`config.mk`:
```
export PLATFORM = ihp-sg13g2
export DESIGN_NAME = raybox_input_conditioner
export DESIGN_NICKNAME = d
export VERILOG_FILES = /design/src/rtl/raybox_input_conditioner_pkg.sv /design/src/rtl/raybox_input_conditioner_button_debounce.sv /design/src/rtl/raybox_input_conditioner.sv
export SDC_FILE = /design/constraint.sdc
export NUM_CORES = 1
export LEC_CHECK = 0
export ABC_AREA = 1
export BUFFER_PORTS_ARGS = -buffer_cell sg13g2_buf_2
export CORE_MARGIN = 20
export CORE_UTILIZATION = 50
export DETAILED_ROUTE_END_ITERATION = 8
export PLACE_DENSITY = 0.71
export SETUP_SLACK_MARGIN = 0.05
export SLEW_MARGIN = 20
export SYNTH_ARGS = -nofsm -noshare
export SYNTH_HDL_FRONTEND = slang
export SYNTH_HIERARCHICAL = 1
export SYNTH_SLANG_ARGS = --single-unit
export TNS_END_PERCENT = 50
```
`constraint.sdc`:
```
create_clock -name clk_i -period 1.82 [get_ports clk_i]
set_clock_uncertainty 0.1 [all_clocks]
set_input_delay 0.091 -clock clk_i [delete_from_list [all_inputs] [get_ports clk_i]]
set_output_delay 0.091 -clock clk_i [all_outputs]
set_load 0.01 [all_outputs]
```
`src/rtl/raybox_input_conditioner_pkg.sv`:
```
// Shared types for the raybox nav-button front end: chord FSM states, the
// button-to-function map and the registered output bundle.
package raybox_input_conditioner_pkg;

  typedef enum logic [2:0] {
    StIdle    = 3'd0,
    StArm     = 3'd1,
    StMove    = 3'd2,
    StDbg1    = 3'd3,
    StDbg2    = 3'd4,
    StLockout = 3'd5
  } chord_state_e;

  // Button index (K1..K4) driving each move direction
  localparam int unsigned KeyB = 1;
  localparam int unsigned KeyR = 2;
  localparam int unsigned KeyL = 3;
  localparam int unsigned KeyF = 4;

  typedef struct packed {
    logic move_l;
    logic move_r;
    logic move_f;
    logic move_b;
    logic debug_a;
    logic debug_b;
    logic debug_c;
    logic debug_d;
  } nav_out_t;

  // Each output is owned by exactly one state and forced low elsewhere.
  function automatic nav_out_t decode_outputs(chord_state_e st, logic [4:1] p);
    nav_out_t o;
    o = '0;
    case (st)
      StMove: begin
        o.move_l = p[KeyL];
        o.move_r = p[KeyR];
        o.move_f = p[KeyF];
        o.move_b = p[KeyB];
      end
      StDbg1: begin
        o.debug_a = p[KeyF];
        o.debug_b = p[KeyB];
      end
      StDbg2: begin
        o.debug_c = p[KeyR];
        o.debug_d = p[KeyL];
      end
      default: ;
    endcase
    return o;
  endfunction

endpackage

```
`src/rtl/raybox_input_conditioner_button_debounce.sv`:
```
// One nav button: 2-FF synchroniser, inversion to active-high, then a
// stability counter when RAYBOX_INPUT_DEBOUNCE_EN is defined (plain register otherwise).
module raybox_input_conditioner_button_debounce #(
  parameter int unsigned DEBOUNCE_CYCLES = 250000
) (
  input  logic clk_i,
  input  logic reset_i,
  input  logic raw_n_i,
  output logic pressed_o
);

  logic sync1_q, sync2_q;
  logic p_sync;
  logic pressed_q, pressed_d;

  always_ff @(posedge clk_i or posedge reset_i) begin
    if (reset_i) begin
      sync1_q <= 1'b1;
      sync2_q <= 1'b1;
    end else begin
      sync1_q <= raw_n_i;
      sync2_q <= sync1_q;
    end
  end

  assign p_sync = ~sync2_q;

`ifdef RAYBOX_INPUT_DEBOUNCE_EN
  localparam int unsigned CntW = $clog2(DEBOUNCE_CYCLES + 1);

  logic [CntW-1:0] cnt_q, cnt_d;

  // Any agreeing sample restarts the count; the final differing sample flips and clears.
  always_comb begin
    cnt_d     = '0;
    pressed_d = pressed_q;
    if (p_sync != pressed_q) begin
      if (cnt_q == CntW'(DEBOUNCE_CYCLES - 1)) begin
        pressed_d = p_sync;
      end else begin
        cnt_d = cnt_q + 1'b1;
      end
    end
  end

  always_ff @(posedge clk_i or posedge reset_i) begin
    if (reset_i) begin
      cnt_q <= '0;
    end else begin
      cnt_q <= cnt_d;
    end
  end
`else
  logic unused_debounce_cfg;
  assign unused_debounce_cfg = ^DEBOUNCE_CYCLES;
  assign pressed_d = p_sync;
`endif

  always_ff @(posedge clk_i or posedge reset_i) begin
    if (reset_i) begin
      pressed_q <= 1'b0;
    end else begin
      pressed_q <= pressed_d;
    end
  end

  assign pressed_o = pressed_q;

endmodule

```
`src/rtl/raybox_input_conditioner.sv`:
```
// Raybox nav-button front end: per-button sync/debounce plus chord-window FSM
// decoding moves and debug chords. Debounce counters exist only with RAYBOX_INPUT_DEBOUNCE_EN.
module raybox_input_conditioner
  import raybox_input_conditioner_pkg::*;
#(
  parameter int unsigned DEBOUNCE_CYCLES = 250000,
  parameter int unsigned CHORD_WINDOW    = 1250000
) (
  input  logic       clk_i,
  input  logic       reset_i,
  input  logic [4:1] k_n_i,
  output logic       move_l_o,
  output logic       move_r_o,
  output logic       move_f_o,
  output logic       move_b_o,
  output logic       debug_a_o,
  output logic       debug_b_o,
  output logic       debug_c_o,
  output logic       debug_d_o,
  output logic [4:1] pressed_o
);

  localparam int unsigned WinW = (CHORD_WINDOW > 1) ? $clog2(CHORD_WINDOW) : 1;

  logic [4:1] pressed;

  for (genvar i = 1; i <= 4; i++) begin : g_btn
    raybox_input_conditioner_button_debounce #(
      .DEBOUNCE_CYCLES(DEBOUNCE_CYCLES)
    ) u_btn (
      .clk_i    (clk_i),
      .reset_i  (reset_i),
      .raw_n_i  (k_n_i[i]),
      .pressed_o(pressed[i])
    );
  end

  logic any_pressed, chord1, chord2;

  assign any_pressed = |pressed;
  assign chord1      = pressed[2] & pressed[3];
  assign chord2      = pressed[1] & pressed[4];

  chord_state_e    state_q, state_d;
  logic [WinW-1:0] win_q, win_d;
  nav_out_t        out_q;

  always_comb begin
    state_d = state_q;
    win_d   = win_q;
    case (state_q)
      StIdle: begin
        if (any_pressed) begin
          state_d = StArm;
          win_d   = WinW'(CHORD_WINDOW - 1);
        end
      end
      StArm: begin
        if (chord1)              state_d = StDbg1;
        else if (chord2)         state_d = StDbg2;
        else if (!any_pressed)   state_d = StIdle;
        else if (win_q == '0)    state_d = StMove;
        else                     win_d   = win_q - 1'b1;
      end
      StMove: begin
        if (chord1)              state_d = StDbg1;
        else if (chord2)         state_d = StDbg2;
        else if (!any_pressed)   state_d = StIdle;
      end
      StDbg1: begin
        if (!chord1)             state_d = StLockout;
      end
      StDbg2: begin
        // DBG1 outranks DBG2, so forming chord1 here also drops out
        if (!chord2 || chord1)   state_d = StLockout;
      end
      StLockout: begin
        if (!any_pressed)        state_d = StIdle;
      end
      default:                   state_d = StIdle;
    endcase
  end

  // Outputs are decoded from the next state so they line up with state entry.
  always_ff @(posedge clk_i or posedge reset_i) begin
    if (reset_i) begin
      state_q <= StIdle;
      win_q   <= '0;
      out_q   <= '0;
    end else begin
      state_q <= state_d;
      win_q   <= win_d;
      out_q   <= decode_outputs(state_d, pressed);
    end
  end

  assign move_l_o  = out_q.move_l;
  assign move_r_o  = out_q.move_r;
  assign move_f_o  = out_q.move_f;
  assign move_b_o  = out_q.move_b;
  assign debug_a_o = out_q.debug_a;
  assign debug_b_o = out_q.debug_b;
  assign debug_c_o = out_q.debug_c;
  assign debug_d_o = out_q.debug_d;
  assign pressed_o = pressed;

endmodule

```
### Yosys cells after proc, flatten, opt, wreduce, memory -nomap -nowiden

Index checks and enable logic that the tools add are counted.

| storage, ports and cells | value |
|---|---|
| bits in registers | 44 |
| bits of input ports | 6 |
| logic and storage cells | 69 |

| operators by class | value |
|---|---|
| add/sub/neg operators | 1 |
| equality and inequality tests | 13 |
| multiplexer cells | 20 |
| bitwise operators | 6 |
| reductions and logical operators | 7 |

Operators by type and width:

| cell | number |
|---|---|
| 21-bit 2-to-1 mux | 5 |
| 21-bit one-hot mux with 2 select lines | 1 |
| 3-bit 2-to-1 mux | 10 |
| 21-bit logical NOT | 1 |
| 21-bit by 1-bit subtractor with 21-bit output (second input constant) | 1 |
| 3-bit one-hot mux with 6 select lines | 1 |
| 3-bit by 2-bit equality test with 1-bit output (second input constant) | 4 |
| 2-bit inequality test (second input constant) | 5 |
| 3-bit equality test (second input constant) | 3 |
| 6-bit AND reduction | 1 |
| 2-bit 2-to-1 mux | 2 |
| 4-bit 2-to-1 mux | 1 |
| 1-bit NOT | 4 |
| 4-bit OR reduction | 1 |
| 3-bit by 1-bit equality test with 1-bit output (second input constant) | 1 |
| 3-bit logical NOT | 1 |
| 1-bit AND | 2 |
| 2-bit nonzero test | 1 |
| 1-bit logical NOT | 1 |
| 1-bit logical OR | 1 |

### Logic depth before layout (Yosys ltp)

Gate-level depths: netlist of the first run.

| depth | value |
|---|---|
| word-level depth | 8 |
| gate-level depth with buffers | 11 |

### Cells and area by module

Netlist of the first run, hierarchy kept.

Modules (own cells, without submodules):

| module | instances | cells each | area each (um^2) | sequential area each (um^2) |
|---|---|---|---|---|
| raybox_input_conditioner | 1 | 224 | 3204.2 | 1567.6 |
| raybox_input_conditioner_button_debounce | 4 | 5 | 161.5 | 147.0 |

### Worst setup path before layout of the first run

No wires, ideal clock.

| timing | value |
|---|---|
| path type | register -> register |
| from | register win_q[1] |
| to | register win_q[0] |
| data arrival time | 1.103 ns |
| required time | 1.593 ns |
| path slack | 0.490 ns |
| stages on the path, launching flop included | 11 |
| path buffers | 1 |
| cell sequence | dfrbpq_1 -> nor2_2 -> nand3_1 -> nor3_2 -> nand4_1 -> nand3_1 -> nand2_2 -> nand2_2 -> buf_8 -> nand2_1 -> o21ai_1 |

| between the ends | value |
|---|---|
| longest elaborated chain between the ends | 3 |

RTL lines:

| what | RTL line | RTL |
|---|---|---|
| from (decl) | raybox_input_conditioner.sv:45 | `logic [WinW-1:0] win_q, win_d;` |
| from (signal assigned) | raybox_input_conditioner.sv:92 | `win_q <= win_d;` |
| 21-bit logical NOT | raybox_input_conditioner.sv:62 | `else if (win_q == '0) state_d = StMove;` |
| 2-bit inequality test (no source line) | - |  |
| 6-bit AND reduction (no source line) | - |  |

Every way passes these cells.
A chain may end at the register's enable or synchronous reset.

### Worst setup path in the final report of the first run

| timing | value |
|---|---|
| from | register win_q[0] |
| to | register win_q[17] |

| between the ends | value |
|---|---|
| longest elaborated chain between the ends | 6 |
| elaborated cells between the ends (all ways) | 9 |
| those cells by class | add/sub (1); eq/ne (1); mux (5); reduce/logical (2) |

RTL lines:

| what | RTL line | RTL |
|---|---|---|
| 21-bit by 1-bit subtractor with 21-bit output | raybox_input_conditioner.sv:63 | `else win_d = win_q - 1'b1;` |
| 21-bit 2-to-1 mux | raybox_input_conditioner.sv:62 |  |
| 21-bit 2-to-1 mux | raybox_input_conditioner.sv:61 | `else if (!any_pressed) state_d = StIdle;` |
| 21-bit 2-to-1 mux | raybox_input_conditioner.sv:60 | `else if (chord2) state_d = StDbg2;` |
| 21-bit 2-to-1 mux | raybox_input_conditioner.sv:59 | `if (chord1) state_d = StDbg1;` |
| 21-bit one-hot mux with 2 select lines | raybox_input_conditioner.sv:51 | `case (state_q)` |

Several ways; a longest one is shown, not always the timed one. The select of a mux whose other input is x is not followed.

==> results of run 1 <==
[cell usage in the layout (no fill, tap or decap)]
| cell | count |
|---|---|
| a21o_1 | 3 |
| a21oi_1 | 9 |
| a21oi_2 | 1 |
| a22oi_1 | 1 |
| and2_1 | 3 |
| and3_1 | 1 |
| buf_1 | 12 |
| buf_2 | 19 |
| buf_4 | 9 |
| buf_8 | 1 |
| dfrbpq_1 | 44 |
| dlygate4sd3_1 | 4 |
| inv_1 | 31 |
| inv_2 | 8 |
| nand2_1 | 49 |
| nand2_2 | 6 |
| nand2b_1 | 2 |
| nand3_1 | 5 |
| nand4_1 | 2 |
| nor2_1 | 24 |
| nor2_2 | 2 |
| nor2b_1 | 8 |
| nor3_1 | 10 |
| nor3_2 | 1 |
| nor4_1 | 1 |
| o21ai_1 | 26 |
| or2_1 | 1 |
| xnor2_1 | 3 |
| xor2_1 | 1 |
[final timing paths]
kind	startpoint	end	slack [ps]	cells after the start
setup reg to reg	win_q[0]	win_q[17]	270	11
setup / recovery	win_q[0]	win_q[17]	270	11
min in group clk_i	g_btn[2].u_btn/sync2_q	g_btn[2].u_btn/pressed_o	90	0
hold reg to reg	g_btn[2].u_btn/sync2_q	g_btn[2].u_btn/pressed_o	90	0
hold / removal	reset_i	g_btn[2].u_btn/pressed_o	20	2
max in group asynchronous	reset_i	win_q[8]	1060	4
[per-layer routing]
layer	GRT usage	vias to the layer above
Metal5	0	-
Metal4	0	0
Metal3	0.0782	26
Metal2	0.126	684
Metal1	-	888
[per-stage QoR]
| step | setup slack (ps) | total power, mW | util |
|---|---|---|---|
| 6_report | 270 | 2.88 | 0.584 |
| 5_1_grt | 82.3 | 3.07 | 0.584 |
| 4_1_cts | 252 | 2.90 | 0.584 |
| 3_5_place_dp | 287 | 2.48 | 0.554 |
| 3_3_place_gp | 361 | 2.47 | 0.554 |
| 2_1_floorplan | 490 | 2.35 | - |
[power breakdown]
group | switching [mW] | internal, mW | total [mW]
logic | 0.477 | 0.306 | 0.783
registers | 0.102 | 1.59 | 1.70
clock network | 0.212 | 0.188 | 0.401
total | 0.791 | 2.09 | 2.88
[kinds of logic (layout without fill, tap and decap cells)]
family | Yosys count | count (layout) | share of synthesized area
simple gates | 115 | 115 | 0.245
flops | 44 | 44 | 0.560
buf+inv | 41 | 84 | 0.0815
compound gates | 40 | 40 | 0.0990
xor+xnor | 4 | 4 | 0.0151
[critical path, cell delays in order, from the launching register on]
cell	delay, ps
dfrbpq_1	220
nor2_2	80
nand3_1	150
nor3_2	110
nand4_1	180
nand3_1	90
nand2_2	60
nand2_2	90
buf_8	110
buf_1	120
nand2_1	70
o21ai_1	40
[flip-flops by register name, indices dropped and copies added, names as in the netlist]
name and count:
g_btn.u_btn/sync1_q 4, move_b_o 1, move_r_o 1, debug_b_o 1
g_btn.u_btn/sync2_q 4, move_l_o 1, move_f_o 1, win_q 21
debug_a_o 1, g_btn.u_btn/pressed_o 4, debug_c_o 1, debug_d_o 1
state_q 3
[layout make-up]
type / instances / area (um^2)
fillers: 399 / 3020
multi-input cells: 159 / 1380
clock buffers: 9 / 131
flip-flops and latches: 44 / 2160
clock inverters: 4 / 21.8
inverters: 35 / 205
repair buffers: 36 / 348
==> summary.md, run 1 <==
| Metric | Value |
|---|---|
| Mapped Avg Cell Area | 15.8 um^2 |
| Core area | 0.00726 mm^2 |
| CTS buffer count | 9 |
| Drt total wl | 5290 um |
| Critical Path End Type | flip-flop |
| Final hold viol count | 0 |
| DIE AREA | 0.0163 mm^2 |
| CTS tree | built |
| Initial core utilization | 0.530 |
| Top cells by area, synth | dfrbpq_1 (56%), nand2_1 (9.2%), o21ai_1 (6.1%) |
| Rows | 22 |
| Die Y | 128 um |
| Critical path class | reg2reg |
| Crit start category | flip-flop |
| Commonest cells post-synth | nand2_1 (49), dfrbpq_1 (44), inv_1 (27) |
| Worst-path clk slew | 50 ps |
| Root Driver | buf_4 |
| Detailed Routing Iterations Pass 1 | 4 |
| I/O Pins | 18 |
| CTS max path bufs | 2 |
| Syn nets | 250 |
| Post-synthesis cell count | 244 |
| CP arrival | 1550 ps |
| Clock sinks | 44 |
| Number of global-route vias before repair | 1607 |
| Most common cell in the synthesized netlist | nand2_1 |
| Synth cell types | 26 |
| Post-CTS setup buffer count | 0 |
| Synth top area share | 0.560 |
| Maximum vdd drop | 0.00769 V |
| Maximum clock rate | 645 MHz |
| Sequential area share after synthesis | 0.560 |
| WL Metal4 | 124 um |
| H-tree levels | 3 |
| Buffers on Ports | 17 |
| Clk Latency, worst-skew pair | 230 ps |
| Tapcell count | 0 |
| Mapped Area | 0.00385 mm^2 |
| Crit path max fanout | 8 |
| P&R area growth vs syn | 10.2% |
| Max-cap violations | 0 |
| Critical path required time | 1820 ps |
| Main flop type after synthesis | dfrbpq_1 |
| Yosys warns | 7 |
| Worst Tran Pin Value | 277 ps |
| GP Congestion | 0.483 |
| Fin crit share | 0.852 |
| Metal3 WL | 2340 um |
| Hold WS | 15.6 ps |
| Endpoints failing setup | 0 |
| #FFs+latches synth | 44 |
| Drt first-iter violations | 76 |
| Clock period minus worst slack | 1550 ps |
| Post-route cell area | 0.00424 mm^2 |
| Setup repair after global routing missed its margin | no |
| Fin cells | 287 |
| Nets@finish | 291 |
| Max Used Layer | Metal4 |
| ANT cells | 0 |
| Leak Pwr | 209 nW |
| Post-route Metal2 wirelength | 2830 um |
| Congestion Overflow GR | 0 |
| Remaining DRCs | 0 |
| Placed insts | 270 |
| Hold-fix buffers, CTS | 4 |
| Routed via count | 1598 |
| Average wire per standard cell | 18.4 um |
| Fraction of layout cells with a size suffix above 1 | 0.164 |
| Initial antenna violation count | 0 |
| Largest net degree at the start of global routing | 9 |
| Placed cell areas | 0.00402 mm^2 |
| Routed Antenna Nets | 0 |
| Vias/cell | 5.57 |
| All-layer global routing usage | 0.0497 |
| Slew Limit Fails | 0 |
| Hold Path Class | in2async |
| P per Cell Area | 679 mW/mm^2 |
| # resized after CTS | 0 |
| Die X-Extent | 128 um |
| Setup TNS | 0 ps |
| Detailed placement HPWL | 3990 um |
| Outcome | completed |
| First-pass GRT wire length | 9060 um |
| Worst slew margin | 0.889 |
| Pins over their fanout limit | 0 |
| Yosys top cell by area | dfrbpq_1 |
No activity file was read; power rests on OpenSTA's default activity.
==> run 2, diff against run 1 <==
- BUFFER_PORTS_ARGS: -buffer_cell sg13g2_buf_2 -> -buffer_cell sg13g2_buf_1
==> summary.md, run 2 (synthesis gave the netlist of run 1 again) <==
| Metric | Value |
|---|---|
| Outcome | completed |
| Critical path class | reg2reg |
| Slowest CP cell | dfrbpq_1 |
| Max-cap violations | 0 (unchanged) |
| CTS max path bufs | 2 (unchanged) |
| Clock sinks | 44 (unchanged) |
| Placed insts | 273 (+1.1%) |
| Tapcell count | 0 (unchanged) |
| I/O Pins | 18 (unchanged) |
| H-tree levels | 3 (unchanged) |
| Hold Path Class | in2async |
| Post-route Metal2 wirelength | 2970 um (+5.0%) |
| Rows | 22 (unchanged) |
| Drt total wl | 5340 um (+0.79%) |
| Commonest non-fill, non-tap cell in the layout | nand2_1 |
| CTS tree | built |
| Setup repair after global routing missed its margin | no |
| Buffers on Ports | 17 (unchanged) |
| DIE AREA | 0.0163 mm^2 (unchanged) |
| Placed cell areas | 0.00401 mm^2 (-0.32%) |
| Detailed Routing Iterations Pass 1 | 4 (unchanged) |
| Critical path required time | 1820 ps (about the same) |
| Number of global-route vias before repair | 1572 (-2.2%) |
| WL Metal4 | 46 um (-63%) |
| Max incr delay on CP | 210 ps (about the same) |
| Worst Path Buf+Inv | 2 (unchanged) |
| Die Y | 128 um (unchanged) |
| Net switching power | 782 uW (-1.1%) |
| Pint | 2.09 mW (about the same) |
| Maximum clock rate | 627 MHz (-2.9%) |
| Reg power frac | 0.590 (about the same) |
| Crit path max fanout | 7 (-1) |
| Setup TNS | 0 ps (unchanged) |
| Pre-CTS setup slack | 220 ps (-67.4 ps) |
| Pins over their fanout limit | 0 (unchanged) |
| Sw frac | 0.272 (-0.00238) |
| Crit start category | flip-flop |
| Final worst slack | 224 ps (-45.8 ps) |
| Routed via count | 1588 (-0.63%) |
| P&R area growth vs syn | 10.4% |
| Endpoints failing setup | 0 (unchanged) |
| Metal3 WL | 2320 um (-0.94%) |
| Overall power | 2.87 mW (-0.24%) |
| Die X-Extent | 128 um (unchanged) |
| Worst slew margin | 0.886 (-0.00385) |
| GP Congestion | 0.483 (about the same) |
| Nets@finish | 297 (+2.1%) |
| Fin crit share | 0.877 (+0.0252) |
| Post-route cell area | 0.00425 mm^2 (+0.21%) |
| All-layer global routing usage | 0.0490 (-0.000634) |
| Commonest cells after routing, fill and taps aside | nand2_1 (49), dfrbpq_1 (44), buf_1 (37) |
| Detailed placement HPWL | 4010 um (+0.67%) |
| Critical Path End Type | flip-flop |
| CTS buffer count | 9 (unchanged) |
| Average wire per standard cell | 18.2 um (-1.3%) |
| Crit-path cells | nor2_2 -> nand3_1 -> nor3_2 -> nand4_1 -> nand3_1 -> nand2_2 -> nand2_2 -> buf_1 -> buf_1 -> nand2_1 -> o21ai_1 |
| Vias/cell | 5.42 (-2.7%) |
| Slew Limit Fails | 0 (unchanged) |
| Routed Antenna Nets | 0 (unchanged) |
| Root Driver | buf_4 |
| Clk Latency, worst-skew pair | 230 ps (about the same) |
| Final hold viol count | 0 (unchanged) |
| Worst Tran Pin Value | 287 ps (+9.64 ps) |
| Fin cells | 293 (+2.1%) |
| Util after Layout | 0.585 (+0.00125) |
| Critical path's top delay family | simple AND/OR/NAND/NOR gates |
| ANT cells | 0 (unchanged) |
| Max FFs per register | 21 (unchanged) |
| P per Cell Area | 676 mW/mm^2 (-0.45%) |
| Worst-path clk slew | 50 ps (about the same) |
| Clock Power Share | 0.139 (about the same) |
| Largest net degree at the start of global routing | 9 (unchanged) |
| Maximum vdd drop | 0.00465 V (-39%) |
| Congestion Overflow GR | 0 (unchanged) |
| # resized after CTS | 0 (unchanged) |
| Reg with most FFs | win_q |
| CP arrival | 1600 ps (+50 ps) |
| Initial antenna violation count | 0 (unchanged) |
| Comb pwr share | 0.271 (about the same) |
| Drt first-iter violations | 72 (-5.3%) |
| Remaining DRCs | 0 (unchanged) |
| Hold WS | 56.2 ps (+40.5 ps) |
| Clock period minus worst slack | 1600 ps (+45.8 ps) |
| Initial core utilization | 0.530 (unchanged) |
| Fillers | 398 (-0.25%) |
| Core area | 0.00726 mm^2 (unchanged) |
| Fraction of layout cells with a size suffix above 1 | 0.0956 (-0.0682) |
| Leak Pwr | 206 nW (-1.1%) |
| First-pass GRT wire length | 8790 um (-2.9%) |
run 2: timing repair:
action	in CTS	in global routing
hold buffers	4	0
setup buffers	0	3
hold endpoints to repair	4	0
setup endpoints to repair	0	9
run 2: metal layers:
metal   GRT usage  share of wire  up-vias
Metal3     0.0749           0.43        9
Metal2      0.128           0.56      677
Metal5          0              0        -
Metal1          -              -      902
Metal4          0         0.0086        0
run 2: layout make-up:
class                   count  area, um^2  share of cell area
inverters                  35         205              0.0482
clock inverters             4        21.8             0.00512
multi-input cells         159        1380               0.325
flip-flops and latches     44        2160               0.507
clock buffers               9         131              0.0307
repair buffers             42         357              0.0841
run 2: worst paths after layout:
check / end / slack, ps / cells past startpoint / from
max: win_q[1] / 220 / 11 / win_q[0]
min: g_btn[4].u_btn/sync1_q / 60 / 2 / reset_i
max reg2reg: win_q[1] / 220 / 11 / win_q[0]
min reg2reg: g_btn[3].u_btn/pressed_o / 100 / 0 / g_btn[3].u_btn/sync2_q
max in group asynchronous: win_q[2] / 1030 / 4 / reset_i
min in group clk_i: g_btn[3].u_btn/pressed_o / 100 / 0 / g_btn[3].u_btn/sync2_q
run 2: power groups by stage:
stage                     registers, mW  logic (mW)  clock network (mW)
after global placement             1.71       0.773                   0
after floorplan                    1.69       0.656                   0
final                              1.70       0.778               0.400
after CTS                          1.69       0.785               0.417
after global routing               1.71       0.887               0.451
after detailed placement           1.71       0.773                   0
==> run 3, diff against run 2 <==
==> constraint.sdc (replaced) <==
create_clock -name clk_i -period 1.82 [get_ports clk_i]
set_clock_uncertainty 0.1 [all_clocks]
set_input_delay 0 -clock clk_i [delete_from_list [all_inputs] [get_ports clk_i]]
set_output_delay 0 -clock clk_i [all_outputs]
set_load 0.01 [all_outputs]
==> summary.md, run 3 (synthesis gave the netlist of run 1 again) <==
| Metric | Value |
|---|---|
| Critical path required time | 1820 ps (about the same) |
| FF-to-FF path depth | 11 (unchanged) |
| I/O Pins | 18 (unchanged) |
| Hold WS | 95.7 ps (+39.5 ps) |
| Root Driver | buf_4 |
| Setup repair after global routing missed its margin | no |
| Average wire per standard cell | 18.4 um (+1.1%) |
| Worst Tran Pin Value | 286 ps (-1.00 ps) |
| Placed cell areas | 0.00401 mm^2 (unchanged) |
| Crit path max fanout | 8 (+1) |
| Max incr delay on CP | 210 ps (about the same) |
| Routed Antenna Nets | 0 (unchanged) |
| Setup TNS | 0 ps (unchanged) |
| Commonest cells after routing, fill and taps aside | nand2_1 (49), dfrbpq_1 (44), buf_1 (35) |
| Critical path class | reg2reg |
| Seq. cell area | 0.00216 mm^2 (unchanged) |
| Buffers on Ports | 17 (unchanged) |
| Outcome | completed |
| Detailed Routing Iterations Pass 1 | 4 (unchanged) |
| WL Metal4 | 8 um (-83%) |
| CTS tree | built |
| Pre-CTS setup slack | 171 ps (-48.9 ps) |
| Clk Latency, worst-skew pair | 230 ps (about the same) |
| # resized after CTS | 0 (unchanged) |
| Initial antenna violation count | 0 (unchanged) |
| Congestion Overflow GR | 0 (unchanged) |
| Final worst slack | 268 ps (+44.3 ps) |
| Maximum clock rate | 644 MHz (+2.9%) |
| Max-cap violations | 0 (unchanged) |
| First-pass GRT wire length | 9340 um (+6.2%) |
| CP arrival | 1550 ps (-50 ps) |
| Final hold viol count | 0 (unchanged) |
| Maximum vdd drop | 0.00556 V (+19%) |
| Die X-Extent | 128 um (unchanged) |
| Pins over their fanout limit | 0 (unchanged) |
| All-layer global routing usage | 0.0519 (+0.00285) |
| Leak Pwr | 203 nW (-1.4%) |
| Tapcell count | 0 (unchanged) |
| DIE AREA | 0.0163 mm^2 (unchanged) |
| Slew Limit Fails | 0 (unchanged) |
| H-tree levels | 3 (unchanged) |
| Crit start category | flip-flop |
| Fin crit share | 0.853 (-0.0243) |
| Core area | 0.00726 mm^2 (unchanged) |
| GP Congestion | 0.483 (about the same) |
| Commonest non-fill, non-tap cell in the layout | nand2_1 |
| Fraction of layout cells with a size suffix above 1 | 0.0959 (+0.000327) |
| Reg with most FFs | win_q |
| Rows | 22 (unchanged) |
| P&R area growth vs syn | 10.5% (about the same) |
| Vias/cell | 5.47 (+0.91%) |
| Initial core utilization | 0.530 (unchanged) |
| Post-route Metal2 wirelength | 3040 um (+2.5%) |
| P per Cell Area | 678 mW/mm^2 (+0.36%) |
| Worst Path Buf+Inv | 2 (unchanged) |
| Metal3 WL | 2320 um (about the same) |
| Multi-input logic area | 0.00138 mm^2 (unchanged) |
| Endpoints failing setup | 0 (unchanged) |
| Fillers | 411 (+3.3%) |
| Crit path depth | 11 (unchanged) |
| Worst-path clk slew | 40 ps (about the same) |
| Worst Hold Depth | 0 |
| Remaining DRCs | 0 (unchanged) |
| CTS buffer count | 9 (unchanged) |
| Nets@finish | 296 (-0.34%) |
| Clock sinks | 44 (unchanged) |
| Die Y | 128 um (unchanged) |
| Critical path's top delay family | simple AND/OR/NAND/NOR gates |
| Crit-path cells | nor2_2 -> nand3_1 -> nor3_2 -> nand4_1 -> nand3_1 -> nand2_2 -> nand2_2 -> buf_8 -> buf_1 -> nand2_1 -> o21ai_1 |
| Detailed placement HPWL | 4110 um (+2.4%) |
| Routed via count | 1597 (+0.57%) |
| Drt first-iter violations | 56 (-22%) |
| Post-route cell area | 0.00425 mm^2 (about the same) |
| Drt total wl | 5370 um (+0.73%) |
| CTS max path bufs | 2 (unchanged) |
| Worst slew margin | 0.886 (about the same) |
| Hold Path Class | reg2reg |
| Critical Path End Type | flip-flop |
| Slowest CP cell | dfrbpq_1 |
| Max FFs per register | 21 (unchanged) |
| ANT cells | 0 (unchanged) |
| Number of global-route vias before repair | 1674 (+6.5%) |
| Largest net degree at the start of global routing | 9 (unchanged) |
| Clock period minus worst slack | 1550 ps (-44.3 ps) |
[run 3: final timing paths]
check,end,start,slack (ps)
setup / recovery,win_q[12],win_q[1],270
hold / removal,g_btn[2].u_btn/sync2_q,g_btn[2].u_btn/sync1_q,100
setup reg to reg,win_q[12],win_q[1],270
hold reg to reg,g_btn[2].u_btn/sync2_q,g_btn[2].u_btn/sync1_q,100
max in group asynchronous,win_q[12],reset_i,710
min in group asynchronous,g_btn[1].u_btn/sync1_q,reset_i,360
[run 3: area by class of cell]
cell class	count	area share
clock buffer	9	0.0307
timing repair buffer	41	0.0845
multi-input combinational	159	0.325
clock inverter	4	0.00512
sequential	44	0.507
inverter	35	0.0482
[run 3: routing by layer]
layer / vias to the layer above / share of wire / track usage
Metal5: - / 0 / 0
Metal4: 0 / 0.0015 / 0
Metal3: 4 / 0.43 / 0.0837
Metal2: 692 / 0.57 / 0.129
Metal1: 901 / - / -
[run 3: where the power goes]
part           internal, mW  switching [mW]
clock network         0.188           0.203
logic                 0.309           0.490
registers              1.59          0.0997
total                  2.09           0.793
[run 3: repair_timing]
action,4_1_cts,5_1_grt
endpoints found under the hold margin,16,0
setup buffers,0,1
endpoints found under the setup margin,0,10
hold buffers,5,0
[run 3: per-stage QoR]
stage / std cells / utilization / power [mW]
after floorplan: 244 / - / 2.35
after global placement: 273 / 0.552 / 2.48
after detailed placement: 273 / 0.552 / 2.50
after CTS: 291 / 0.584 / 2.91
after global routing: 292 / 0.585 / 3.08
final: 292 / 0.585 / 2.88
[run 3: worst register-to-register path: cells and delay by family (launching register included)]
kind / cells / stage delay, ps
AOI/OAI and AO/OA: 1 / 50
buffers and inverters: 2 / 240
DFF: 1 / 210
and+or+nand+nor: 8 / 820
